===== src/rtl/ctrl_pkg.sv =====
// Shared opcode encodings, ALU operation codes and the control bundle
// carried down the EX/MEM/WB stage registers.
package ctrl_pkg;

   localparam int unsigned REG_W_P = 5;

   // Full 11-bit opcodes (instr[31:21])
   localparam logic [10:0] OP_ADDS = 11'h558;
   localparam logic [10:0] OP_SUBS = 11'h758;
   localparam logic [10:0] OP_ADDI = 11'h488;   // bit 0 is don't-care
   localparam logic [10:0] OP_SUBI = 11'h688;   // bit 0 is don't-care
   localparam logic [10:0] OP_LDUR = 11'h7C2;
   localparam logic [10:0] OP_STUR = 11'h7C0;
   localparam logic [10:0] OP_BR   = 11'h6B0;

   // Prefix opcodes (immediate fields fill the remaining bits)
   localparam logic [5:0]  OP_B     = 6'b000101;
   localparam logic [5:0]  OP_BL    = 6'b100101;
   localparam logic [7:0]  OP_CBZ   = 8'b10110100;
   localparam logic [7:0]  OP_BCOND = 8'b01010100;

   typedef enum logic [2:0] {
      ALU_PASSB = 3'b000,
      ALU_ADD   = 3'b010,
      ALU_SUB   = 3'b011
   } aluop_e;

   typedef struct packed {
      logic                 reg2loc;
      logic                 uncond_br;
      logic                 br;
      logic                 cbz;
      logic                 bcond;
      logic                 alusrc;
      logic                 alusrc1;
      logic                 en_flags;
      aluop_e               alu_op;
      logic                 mem_wri;
      logic                 mem_read;
      logic                 reg_wri;
      logic                 memtoreg;
      logic                 write_rd;
      logic [REG_W_P-1:0]   rd;
   } ctrl_bundle_t;

   // No side effects; rd parked on the zero register.
   localparam ctrl_bundle_t BUBBLE = '{
      reg2loc:   1'b0,
      uncond_br: 1'b0,
      br:        1'b0,
      cbz:       1'b0,
      bcond:     1'b0,
      alusrc:    1'b0,
      alusrc1:   1'b0,
      en_flags:  1'b0,
      alu_op:    ALU_PASSB,
      mem_wri:   1'b0,
      mem_read:  1'b0,
      reg_wri:   1'b0,
      memtoreg:  1'b0,
      write_rd:  1'b0,
      rd:        '1
   };

endpackage


===== src/rtl/ctrl_decode.sv =====
// Combinational LEGv8 opcode decoder: opcode + rd field -> control bundle.
// Unknown opcodes yield a bubble and raise illegal (not qualified by valid).
module ctrl_decode
   import ctrl_pkg::*;
#(
   parameter int unsigned LR_IDX = 30
) (
   input  logic [10:0]        opcode,
   input  logic [REG_W_P-1:0] rd_field,
   output ctrl_bundle_t       ctrl,
   output logic               illegal
);

   // Opcode match; every field not explicitly set stays 0
   always_comb begin
      ctrl    = '0;
      illegal = 1'b0;
      if (opcode == OP_ADDS || opcode == OP_SUBS) begin
         ctrl.reg2loc  = 1'b1;
         ctrl.en_flags = 1'b1;
         ctrl.reg_wri  = 1'b1;
         ctrl.write_rd = 1'b1;
         ctrl.rd       = rd_field;
         ctrl.alu_op   = (opcode == OP_SUBS) ? ALU_SUB : ALU_ADD;
      end else if (opcode[10:1] == OP_ADDI[10:1] || opcode[10:1] == OP_SUBI[10:1]) begin
         ctrl.alusrc   = 1'b1;
         ctrl.alusrc1  = (opcode[10:1] == OP_ADDI[10:1]);
         ctrl.reg_wri  = 1'b1;
         ctrl.write_rd = 1'b1;
         ctrl.rd       = rd_field;
         ctrl.alu_op   = (opcode[10:1] == OP_ADDI[10:1]) ? ALU_ADD : ALU_SUB;
      end else if (opcode == OP_LDUR) begin
         ctrl.memtoreg = 1'b1;
         ctrl.mem_read = 1'b1;
         ctrl.reg_wri  = 1'b1;
         ctrl.write_rd = 1'b1;
         ctrl.rd       = rd_field;
         ctrl.alu_op   = ALU_ADD;
      end else if (opcode == OP_STUR) begin
         ctrl.mem_wri  = 1'b1;
         ctrl.alu_op   = ALU_ADD;
      end else if (opcode[10:5] == OP_B) begin
         ctrl.uncond_br = 1'b1;
      end else if (opcode[10:5] == OP_BL) begin
         ctrl.uncond_br = 1'b1;
         ctrl.reg_wri   = 1'b1;
         ctrl.rd        = REG_W_P'(LR_IDX);
      end else if (opcode[10:3] == OP_CBZ) begin
         ctrl.cbz    = 1'b1;
         ctrl.alu_op = ALU_PASSB;
      end else if (opcode[10:3] == OP_BCOND) begin
         ctrl.bcond = 1'b1;
      end else if (opcode == OP_BR) begin
         ctrl.br = 1'b1;
      end else begin
         ctrl    = BUBBLE;
         illegal = 1'b1;
      end
   end

endmodule


===== src/rtl/ctrl_pipeline_unit.sv =====
// Pipelined LEGv8 control unit: decodes IF/ID, carries the control bundle
// through EX/MEM/WB, detects load-use and flag-use hazards and counts
// stall/flush events with saturating counters.
module ctrl_pipeline_unit
   import ctrl_pkg::*;
#(
   parameter int unsigned REG_W     = 5,
   parameter int unsigned ALUOP_W   = 3,
   parameter int unsigned CNT_W     = 16,
   parameter int unsigned LR_IDX    = 30,
   parameter int unsigned HAZARD_EN = 1
) (
   input  logic               clk,
   input  logic               reset,
   input  logic               id_valid,
   input  logic [31:0]        id_instr,
   input  logic               flush_i,
   output logic               stall_o,
   output logic               illegal,
   output logic               id_reg2loc,
   output logic               id_uncond_br,
   output logic               id_br,
   output logic               id_cbz,
   output logic               id_bcond,
   output logic               ex_alusrc,
   output logic               ex_alusrc1,
   output logic               ex_en_flags,
   output logic [ALUOP_W-1:0] ex_alu_op,
   output logic               mem_wri,
   output logic               mem_read,
   output logic               wb_reg_wri,
   output logic               wb_memtoreg,
   output logic               wb_write_rd,
   output logic [REG_W-1:0]   ex_rd,
   output logic [REG_W-1:0]   mem_rd,
   output logic [REG_W-1:0]   wb_rd,
   output logic [CNT_W-1:0]   stall_count,
   output logic [CNT_W-1:0]   flush_count
);

   localparam logic HAZ_ON = (HAZARD_EN != 0);

   ctrl_bundle_t       dec;
   ctrl_bundle_t       ex_q;
   ctrl_bundle_t       mem_q;
   ctrl_bundle_t       wb_q;
   logic               dec_illegal;
   logic [REG_W_P-1:0] src_rn;
   logic [REG_W_P-1:0] src_rm;
   logic               use_rn;
   logic               use_rm;
   logic               load_use;
   logic               flag_use;
   logic               stall;
   logic               unused_bits;

   ctrl_decode #(
      .LR_IDX (LR_IDX)
   ) u_decode (
      .opcode   (id_instr[31:21]),
      .rd_field (id_instr[4:0]),
      .ctrl     (dec),
      .illegal  (dec_illegal)
   );

   // Immediate/shamt bits and late-stage fields that no output consumes
   assign unused_bits = ^{id_instr[15:10], wb_q};

   // Hazard detection against the instruction currently in EX
   always_comb begin
      src_rn   = id_instr[9:5];
      src_rm   = dec.reg2loc ? id_instr[20:16] : id_instr[4:0];
      use_rn   = ~dec_illegal & ~dec.uncond_br & ~dec.bcond;
      use_rm   = ~dec_illegal & ~dec.alusrc;
      load_use = ex_q.mem_read & (ex_q.rd != '1) &
                 ((use_rn & (ex_q.rd == src_rn)) | (use_rm & (ex_q.rd == src_rm)));
      flag_use = dec.bcond & ex_q.en_flags;
      stall    = HAZ_ON & id_valid & (load_use | flag_use) & ~flush_i;
   end

   // Stage registers: MEM/WB always advance, EX takes a bubble on flush/stall/no-op
   always_ff @(posedge clk) begin
      if (reset) begin
         ex_q  <= BUBBLE;
         mem_q <= BUBBLE;
         wb_q  <= BUBBLE;
      end else begin
         mem_q <= ex_q;
         wb_q  <= mem_q;
         if (flush_i || stall || !id_valid || dec_illegal)
            ex_q <= BUBBLE;
         else
            ex_q <= dec;
      end
   end

   // Saturating stall/flush event counters
   always_ff @(posedge clk) begin
      if (reset) begin
         stall_count <= '0;
         flush_count <= '0;
      end else begin
         if (flush_i && flush_count != '1)
            flush_count <= flush_count + CNT_W'(1);
         if (stall && stall_count != '1)
            stall_count <= stall_count + CNT_W'(1);
      end
   end

   assign stall_o      = stall;
   assign illegal      = id_valid & dec_illegal;
   assign id_reg2loc   = dec.reg2loc;
   assign id_uncond_br = dec.uncond_br;
   assign id_br        = dec.br;
   assign id_cbz       = dec.cbz;
   assign id_bcond     = dec.bcond;
   assign ex_alusrc    = ex_q.alusrc;
   assign ex_alusrc1   = ex_q.alusrc1;
   assign ex_en_flags  = ex_q.en_flags;
   assign ex_alu_op    = ALUOP_W'(ex_q.alu_op);
   assign ex_rd        = REG_W'(ex_q.rd);
   assign mem_wri      = mem_q.mem_wri;
   assign mem_read     = mem_q.mem_read;
   assign mem_rd       = REG_W'(mem_q.rd);
   assign wb_reg_wri   = wb_q.reg_wri;
   assign wb_memtoreg  = wb_q.memtoreg;
   assign wb_write_rd  = wb_q.write_rd;
   assign wb_rd        = REG_W'(wb_q.rd);

endmodule


===== config.mk =====
export PLATFORM = asap7
export DESIGN_NAME = ctrl_pipeline_unit
export DESIGN_NICKNAME = d
export VERILOG_FILES = /design/src/rtl/ctrl_pkg.sv /design/src/rtl/ctrl_decode.sv /design/src/rtl/ctrl_pipeline_unit.sv
export SDC_FILE = /design/constraint.sdc
export NUM_CORES = 1
export LEC_CHECK = 0
export ABC_AREA = 0
export ABC_CLOCK_PERIOD_IN_PS = 360
export BUFFER_PORTS_ARGS = -buffer_cell BUFx4_ASAP7_75t_R
export CORE_ASPECT_RATIO = 0.75
export CORE_MARGIN = 1.2
export CORE_UTILIZATION = 54
export CORNER = BC
export CTS_CLUSTER_SIZE = 12
export DETAILED_ROUTE_END_ITERATION = 8
export PLACE_DENSITY_LB_ADDON = 0.25
export SLEW_MARGIN = 20
export SYNTH_ARGS = -nofsm -noshare
export SYNTH_HDL_FRONTEND = slang
export SYNTH_HIERARCHICAL = 1
export SYNTH_MINIMUM_KEEP_SIZE = 0
export SYNTH_SLANG_ARGS = --single-unit

===== constraint.sdc =====
# times in ps, capacitances in fF
create_clock -name clk -period 360 [get_ports clk]
set_clock_uncertainty 10 [all_clocks]
set_input_delay 36 -clock clk [delete_from_list [all_inputs] [get_ports clk]]
set_output_delay 36 -clock clk [all_outputs]
set_load 2 [all_outputs]

Word-level counts from Yosys, hierarchy flattened. Index checks and enable logic that the tools add are counted.

Add/sub/neg operators: 2. Equality and inequality tests: 16. Muxes and demuxes: 82. Bitwise logic cells: 18. Reduce and logical (&&, ||, !) cells: 12.

Operators by type and width (count): $mux W18 (8); $mux W16 (8); $mux W10 (7); $eq A11 B11 Y1 const B (5); $mux W4 (10); $add A16 B1 Y16 const B (2); $ne A16 B16 Y1 const B (2); $mux W3 (10); $mux W1 (23); $eq A10 B10 Y1 const B (2); $mux W5 (4); $mux W19 (1); $mux W6 (3); $mux W9 (2); $mux W8 (2); $and A1 B1 Y1 (11); $mux W11 (1); $eq A5 B5 Y1 (2); $eq A8 B7 Y1 const B (1); $eq A8 B8 Y1 const B (1); $eq A6 B3 Y1 const B (1); $eq A6 B6 Y1 const B (1); $mux W2 (3); $logic_or A1 B1 Y1 (5); other kinds (9) (15).

Register bits after elaboration: 66. Output and inout bits: 65.

Depth between registers and ports, before layout. Gate-level depths: netlist of run 1.

Word-level depth: 44. Depth in mapped cells: 14. Gate-level depth less buffers: 11.

Modules after synthesis. Netlist of run 1, hierarchy kept.

By module, submodules not included: ctrl_pipeline_unit (times used 1, cells an instance 350, area an instance 42.836 um^2, seq. area each 19.246 um^2); ctrl_decode (times used 1, cells an instance 54, area an instance 5.380 um^2, seq. area each 0.000 um^2).

Worst setup path after synthesis of run 1. Ideal clock, no wire load.

Kind: in2reg. From: input id_instr[30]. To: register stall_count[11]. Library setup time: 15.2 ps. Arrival: 299.2 ps. Slack: 35.6 ps. Stages: 13. Cells stage by stage: OA31x2 > OR5x1 > OA31x2 > AND4x2 > BUFx6f > OR3x1 > NOR2x1 > AND5x1 > AO32x1 > AO31x2 > BUFx2 > BUFx3 > OA211x2.

Elaborated cells on any way between the ends: 69. Those cells by class: eq/ne (12); mux (39); bitwise (15); reduce/logical (3).

RTL lines: start: declaration (line ctrl_pipeline_unit.sv:16) `input logic [31:0] id_instr,`; $eq A11 B11 Y1 (line ctrl_decode.sv:53) `end else if (opcode == OP_BR) begin`; $mux W1 (line ctrl_decode.sv:53); $mux W1 (line ctrl_decode.sv:51) `end else if (opcode[10:3] == OP_BCOND) begin`; $mux W1 (line ctrl_decode.sv:48) `end else if (opcode[10:3] == OP_CBZ) begin`; $mux W1 (line ctrl_decode.sv:44) `end else if (opcode[10:5] == OP_BL) begin`; $mux W1 (line ctrl_decode.sv:42) `end else if (opcode[10:5] == OP_B) begin`; $mux W1 (line ctrl_decode.sv:39) `end else if (opcode == OP_STUR) begin`; $mux W1 (line ctrl_decode.sv:32) `end else if (opcode == OP_LDUR) begin`; [... 2 more ...]; named net dec_illegal (line ctrl_pipeline_unit.sv:47) `logic dec_illegal;`; [... 1 more ...]; $and A1 B1 Y1 (2 in series) (line ctrl_pipeline_unit.sv:73) `use_rn = ~dec_illegal & ~dec.uncond_br & ~dec.bcond;`; $and A1 B1 Y1 (line ctrl_pipeline_unit.sv:76) `((use_rn & (ex_q.rd == src_rn)) | (use_rm & (ex_q.rd == src_rm)));`; $or A1 B1 Y1 * (line ctrl_pipeline_unit.sv:76); $and A1 B1 Y1 * (line ctrl_pipeline_unit.sv:75) `load_use = ex_q.mem_read & (ex_q.rd != '1) &`; $or A1 B1 Y1 * (line ctrl_pipeline_unit.sv:78) `stall = HAZ_ON & id_valid & (load_use | flag_use) & ~flush_i;`; $and A1 B1 Y1 * (2 in series) (line ctrl_pipeline_unit.sv:78); named net stall_o (line ctrl_pipeline_unit.sv:18) `output logic stall_o,`; $logic_and A1 B1 Y1 * (line ctrl_pipeline_unit.sv:105) `if (stall && stall_count != '1)`; end signal: assignment (line ctrl_pipeline_unit.sv:106) `stall_count <= stall_count + CNT_W'(1);`; end: declaration (line ctrl_pipeline_unit.sv:37) `output logic [CNT_W-1:0] stall_count,`.

The timed path passes the listed nets; every way through them passes the cells marked *. The select of a mux whose other input is x is not followed. A chain may end at the register's enable or synchronous reset.

Worst setup path after layout of run 1.
From: input id_instr[30]. To: output stall_o.

Elaborated cells on any way between the ends: 68. Those cells by class: eq/ne (12); mux (39); bitwise (15); reduce/logical (2).

RTL lines (line): $eq A11 B11 Y1 (ctrl_decode.sv:53); $mux W1 (ctrl_decode.sv:53); $mux W1 (ctrl_decode.sv:51); $mux W1 (ctrl_decode.sv:48); $mux W1 (ctrl_decode.sv:44); $mux W1 (ctrl_decode.sv:42); $mux W1 (ctrl_decode.sv:39); $mux W1 (ctrl_decode.sv:32); [... 2 more ...]; named net dec_illegal (ctrl_pipeline_unit.sv:47); $not A1 Y1 * (ctrl_pipeline_unit.sv:73, ctrl_pipeline_unit.sv:74); $and A1 B1 Y1 (2 in series) (ctrl_pipeline_unit.sv:73); $and A1 B1 Y1 (ctrl_pipeline_unit.sv:76); $or A1 B1 Y1 * (ctrl_pipeline_unit.sv:76); $and A1 B1 Y1 * (ctrl_pipeline_unit.sv:75); $or A1 B1 Y1 * (ctrl_pipeline_unit.sv:78); $and A1 B1 Y1 * (2 in series) (ctrl_pipeline_unit.sv:78); end: declaration (ctrl_pipeline_unit.sv:18).

Marked as above.

==> results.md, run 1 <==
Finish
- 19.25 µm² — total area of sequential cells
- 432 — filler instances
- 37.47% — fraction of layout instances using a drive strength above 1
- 23.17 µm² — area taken by multi-input logic gates
- 522 — Total Nets Final
- 0 — antenna cell count
- 23.74% — area delta synth->final

CTS
- 17 ps — clock transition time at the flip-flop clock pins of the worst setup and hold paths
- 0 — number of buffers inserted by post-CTS setup repair
- 46 ps — clock latency at the later pin of the worst-skew pair
- BUFx4 — CTS root buf
- 0 — # resized after CTS
- 66 — Clock Sinks
- 0 — hold-fix buffers at CTS
- 9 — clock buffer count from CTS
- 2 — CTS Buffer Depth
- built — clock tree from TritonCTS
- 3 — H-tree depth reported by CTS

Synthesis
- 48.22 µm² — area of the mapped netlist
- 37 — Cell variety after synth
- 2.994% — xor/xnor share of the synthesized area
- DFFHQNx1 — Most used DFF post-synth
- 404 — post-synthesis instance total
- 0% — Async S/R FF share, synth
- 0% — fraction of the mapped netlist area in adder cells
- simple AND/OR/NAND/NOR gates — main combinational cell family by area after synthesis
- 33 — total of warnings raised by yosys
- 13.37% — fraction of the mapped netlist area in compound gates
- 31.69% — area share of and/or/nand/nor cells after synthesis
- 66 — synthesis-stage register bit count
- 440 — Post-Synthesis Net Count
- 39.92% — proportion of synthesized chip area in sequential cells
- 0.1193 µm² — syn avg cell area

Timing
- 3.218 ps — post-route worst hold slack
- 339.4 ps — final critical delay including setup and external delays
- 94.27% — Period Utilization, post-route
- 0 — final max-slew violation count
- no — RSZ-0062 raised after global routing
- 56.32% — slew margin rel.
- 0 ps — setup TNS
- 139.8 ps — measured slew at the worst slew-check pin
- 0 — hold violation count in the final report
- 2947 MHz — Max Fclk
- 0 — Setup Viol. Count Final

Place
- 716.3 µm — detailed placement HPWL
- 94 — Buffers on Ports
- 0.5705 — final estimated routing congestion in global placement

Global routing
- 7.888% — Total GRT Usage
- 0 — overflow left after global routing
- 28 — maximum number of pins on one net before global-route repair
- 3426 — via count of the first global-routing pass
- 1474 µm — global-route wire length before repair

Worst setup path
- primary output — kind of capture point of the worst setup path
- 13 — maximum net fanout on the critical path
- stall_count[4] — origin of the critical flop-to-flop path
- in2out — worst setup path class
- input port — kind of start point of the critical path
- 293 ps — WP data arrival
- id_instr[30] — Critical Path Source
- 314 ps — data required time at the worst endpoint

Flow run
- 0 — count of max-cap constraint violations

Floorplanning
- 13.31 µm — width of the chip
- 84.99 µm² — Core Area
- 29 — cell row count
- 101 — number of ports placed on the die boundary
- 56.73% — starting density of the core
- 10.58 µm — die outline height
- 140.9 µm² — floorplan die area

Route
- 6.548 — drt via density
- 424 µm — sum of M3 wire segment lengths after detailed routing
- 77 — initial drt markers
- 898 µm — Final Routed Wirelength
- 0 — final antenna-violating net count
- 351 µm — M2 Wirelength
- 0 — DRC viols
- 74 µm — M4 wire length
- 3595 — overall via count from detail_route
- 1.636 µm — routed len/inst
- 4 — length of the first detailed-routing pass in iterations

Min path
- reset — launch point of the worst hold path
- in2reg — kind of path behind the tightest hold check

Power and ir drop
- 5412 µV — worst IR drop on VDD
- 8956 nW/µm² — total power per unit cell area
- 0.04095 µW — Leakage Power

Run status
- complete, no violations — run status

flip-flops by register name, summed over array words and instances (netlist names), 3 cells and up:
signal       cells
wb_rd            5
ex_q             5
mem_rd           5
flush_count     16
stall_count     16
ex_alu_op        3
mem_q            3
ex_rd            5
logic make-up after synthesis:
logic type / after synthesis
compound gates: 54
xor+xnor: 9
buf+inv: 108
flops: 66
other cells: 1
simple gates: 166
report_power, final:
part / switching (µW) / internal (µW)
clock: 107 / 111
combinational: 19.5 / 20.4
sequential: 0.553 / 276
total: 127 / 408
synth_stat cells, types with 4 or more instances:
master    number  area, µm²
NOR2x1        24      2.100
OR4x1          9     0.9185
AOI21x1        7     0.8165
INVx1         78      3.412
DFFHQNx1      66      19.25
AO221x2        4     0.6415
AND5x1         4     0.4666
BUFx2         24      1.750
NAND2x1       35      3.062
OR5x1          7     0.8165
AND3x2         5     0.5103
AND3x1        19      1.662
OR2x2         13      1.137
AND2x2        23      2.012
OAI21x1        6     0.6998
OR3x1         12      1.050
AO21x1        21      1.837
AND4x1        12      1.225
XNOR2x2        7      1.123
path summary, 6_finish.rpt:
check / to / cells after the start / slack [ps]
setup / recovery: stall_o / 12 / 21
hold / removal: mem_wri / 2 / 3
setup reg to reg: stall_count[3] / 7 / 97
hold reg to reg: wb_reg_wri / 1 / 21
routing by layer:
metal | vias up | share of wire (%) | global-route usage, %
M1 | 1461 | - | -
M7 | - | 0 | 0
M5 | 0 | 5.2 | 3.041
M6 | 0 | 0 | 0
M3 | 216 | 47 | 15.42
M2 | 1850 | 39 | 16.46
M4 | 68 | 8.2 | 3.553
through the flow:
stage          instance area, µm²  utilization [%]  total power (µW)  cells  worst slack, ps
5_1_grt                     59.66            70.20             545.3    549            13.92
4_1_cts                     59.66            70.20             537.0    549            22.48
3_5_place_dp                57.78            67.99             326.6    533            17.64
3_3_place_gp                57.78            67.99             326.2    533            19.83
2_1_floorplan               48.22                -             308.4    404            35.58
6_report                    59.66            70.20             534.3    549            20.64
cells in the final DEF (no fill, tap or decap), types with 2 or more instances in the layout:
master,count
OA211x2,3
AND5x1,4
AND2x2,23
AND3x2,5
OR5x1,7
OR3x1,12
AO221x2,4
OAI21x1,6
NAND2x1,35
NOR2x1,24
OA31x2,2
OA21x2,2
INVx3,5
OR3x2,2
INVx1,78
OA22x2,2
XNOR2x2,7
OR2x2,13
XOR2x2,2
AO21x1,21
DFFHQNx1,66
BUFx4,103
AOI211x1,3
AND4x1,12
BUFx3,3
AND3x1,19
OR4x1,9
AOI21x1,7
critical path, cell delays in order:
cell	delay [ps]
BUFx4	20
OA31x2	20
OR5x1	32
OA31x2	19
AND4x2	14
OR3x1	24
NOR2x1	8
AND5x1	34
AO32x1	21
AO31x2	22
BUFx6f	18
BUFx4	21
cell type report:
type / instances / share of cell area [%]
Clock buffer: 11 / 2.468
Sequential cell: 66 / 32.26
Timing Repair Buffer: 98 / 16.76
Inverter: 81 / 6.085
Multi-Input combinational cell: 229 / 38.83
Tie cell: 1 / 0.07331
Clock inverter: 5 / 0.6843
Tap cell: 58 / 2.835
No activity file was read; power rests on OpenSTA's default activity.
==> run 2: changes to the inputs <==
==> constraint.sdc (replaced) <==
# times in ps, capacitances in fF
create_clock -name clk -period 360 [get_ports clk]
set_clock_uncertainty 10 [all_clocks]
set_input_delay 18 -clock clk [delete_from_list [all_inputs] [get_ports clk]]
set_output_delay 18 -clock clk [all_outputs]
set_load 2 [all_outputs]
==> run 2 against run 1 <==
Die area unchanged. Critical path depth up 1. Sequential share of layout area down 0.21 points. Hold slack better by 0.78 ps. Via count down 0.70%. Sequential cell count unchanged.
==> results.md, run 2 (synthesized netlist as in run 1, its figures left out) <==
Finish
- flush_count (16), stall_count (16) — largest registers ranked by flip-flop count, unchanged
- 38.48% — fraction of layout instances using a drive strength above 1, was 37.47%
- 439 — filler instances, was 432
- 23.17 µm² — area taken by multi-input logic gates, unchanged
- 24.55% — area delta synth->final, was 23.74%
- 0 — antenna cell count, unchanged
- 19.25 µm² — total area of sequential cells, unchanged
- BUFx4 — leading cell type in the layout, fill and taps excluded, unchanged
- 103 x BUFx4, 78 x INVx1, 66 x DFFHQNx1 — most frequent cells in the layout, unchanged
- 70.66% — Final Core Density, was 70.20%
- 531 — Total Nets Final, was 522

Worst setup path
- 332 ps — data required time at the worst endpoint, was 314 ps
- input port — kind of start point of the critical path, unchanged
- 7 — Worst Reg-to-Reg Cells, unchanged
- 35 ps — Crit path largest cell delay, was 34 ps
- AND5x1 — critical path's slowest cell, unchanged
- 13 — count of cell instances traversed by the critical path, was 12
- 29 — maximum net fanout on the critical path, was 13
- 312 ps — WP data arrival, was 293 ps
- in2out — worst setup path class, unchanged
- simple AND/OR/NAND/NOR gates — CP delay by family, top, unchanged
- primary output — kind of capture point of the worst setup path, unchanged
- BUFx2 > BUFx4 > OA31x2 > OR5x1 > OA31x2 > AND4x2 > OR3x1 > NOR2x1 > AND5x1 > AO32x1 > AO31x2 > BUFx6f > BUFx4 — critical path, cell by cell, was BUFx4 > OA31x2 > OR5x1 > OA31x2 > AND4x2 > OR3x1 > NOR2x1 > AND5x1 > AO32x1 > AO31x2 > BUFx6f > BUFx4
- 4 — Buf+Inv Stages, Crit Path, was 3

Timing
- 340.4 ps — final critical delay including setup and external delays, was 339.4 ps
- no — RSZ-0062 raised after global routing, unchanged
- 0 — Setup Viol. Count Final, unchanged
- 94.54% — Period Utilization, post-route, was 94.27%
- 0 — hold violation count in the final report, unchanged
- 2938 MHz — Max Fclk, was 2947 MHz
- 0 ps — setup TNS, unchanged
- 56.27% — slew margin rel., was 56.32%
- 0 — final max-slew violation count, unchanged
- 139.9 ps — measured slew at the worst slew-check pin, was 139.8 ps

Floorplanning
- 29 — cell row count, unchanged
- 101 — number of ports placed on the die boundary, unchanged
- 13.31 µm — width of the chip, unchanged
- 10.58 µm — die outline height, unchanged
- 84.99 µm² — Core Area, unchanged
- 140.9 µm² — floorplan die area, unchanged
- 56.73% — starting density of the core, unchanged

Route
- 913 µm — Final Routed Wirelength, was 898 µm
- 0 — final antenna-violating net count, unchanged
- 3570 — overall via count from detail_route, was 3595
- 6.409 — drt via density, was 6.548
- 89 — initial drt markers, was 77
- 1.639 µm — routed len/inst, was 1.636 µm
- 3 — length of the first detailed-routing pass in iterations, was 4
- 0 — DRC viols, unchanged

CTS
- 46 ps — clock latency at the later pin of the worst-skew pair, about the same
- 9 — clock buffer count from CTS, unchanged
- 0 — number of buffers inserted by post-CTS setup repair, unchanged
- 66 — Clock Sinks, unchanged
- 3 — H-tree depth reported by CTS, unchanged
- 15 ps — clock transition time at the flip-flop clock pins of the worst setup and hold paths, was 17 ps
- built — clock tree from TritonCTS, unchanged
- 2 — CTS Buffer Depth, unchanged
- BUFx4 — CTS root buf, unchanged

Global routing
- 3425 — via count of the first global-routing pass, was 3426
- 0 — overflow left after global routing, unchanged
- 30 — maximum number of pins on one net before global-route repair, was 28
- 1520 µm — global-route wire length before repair, was 1474 µm
- 8.142% — Total GRT Usage, was 7.888%

Power and ir drop
- 4097 µV — worst IR drop on VDD, was 5412 µV
- 0.04092 µW — Leakage Power, was 0.04095 µW
- 8602 nW/µm² — total power per unit cell area, was 8956 nW/µm²

Min path
- 4 — Cells on Worst Hold Path, was 2
- in2reg — kind of path behind the tightest hold check, unchanged

Place
- 0.5694 — final estimated routing congestion in global placement, was 0.5705
- 712.2 µm — detailed placement HPWL, was 716.3 µm
- 94 — Buffers on Ports, unchanged

Run status
- complete, no violations — run status, unchanged

Flow run
- 0 — count of max-cap constraint violations, unchanged

-- run 2: cell types whose count changed in the layout (fill, tap and decap cells not counted), sizes merged --
cell	previous run	this run
BUF	109	121
INV	86	82
-- run 2: what timing repair did --
action	in CTS	in global routing
setup endpoints to repair	0	0
resized for setup	0	0
hold endpoints to repair	24	1
hold buffers	10	1
-- run 2: power breakdown --
group / leakage (µW) / internal, µW / switching [µW] / total, µW
Clock: 0.00127 / 103 / 94.3 / 197
Sequential: 0.0103 / 276 / 0.573 / 277
Combinational: 0.0294 / 22.2 / 20.2 / 42.4
-- run 2: final timing paths --
kind                  startpoint               to  slack (ps)
setup / recovery    id_instr[30]          stall_o          20
hold / removal             reset  flush_count[14]           4
setup reg to reg  stall_count[4]   stall_count[3]          99
hold reg to reg         mem_q[5]      wb_write_rd          20
-- run 2: metal layers --
metal	routed length [µm]	GRT usage (%)	up-vias
M2	352	17.72	1787
M7	0	0	-
M1	-	-	1478
M4	90	3.973	70
M5	54	3.454	0
M3	416	14.80	235
M6	0	0	0
-- run 2: worst reg2reg max path: cells and delay by family (launching register included) --
family	cells	stage delay (ps)
and+or+nand+nor	7	204
DFF	1	40
-- run 2: area by class of cell --
class,count,area share [%]
multi-input combinational,229,38.58
clock buffer,14,2.622
tap,58,2.816
sequential,66,32.05
clock inverter,1,0.1214
timing repair buffer,107,17.70
inverter,81,6.045
tie,1,0.07283
-- run 2: metrics by stage --
| step | total power (µW) | instances | setup WS [ps] | instance area [µm²] | hold WS, ps |
|---|---|---|---|---|---|
| floorplan | 308.4 | 404 | 53.58 | 48.22 | 18.71 |
| global placement | 326.0 | 531 | 29.86 | 57.61 | 22.99 |
| detailed placement | 326.4 | 531 | 27.93 | 57.61 | 23.05 |
| CTS | 518.3 | 556 | 24.97 | 59.98 | 0.03447 |
| global route | 528.7 | 557 | 15.25 | 60.06 | 2.222 |
| finish | 516.6 | 557 | 19.64 | 60.06 | 3.994 |
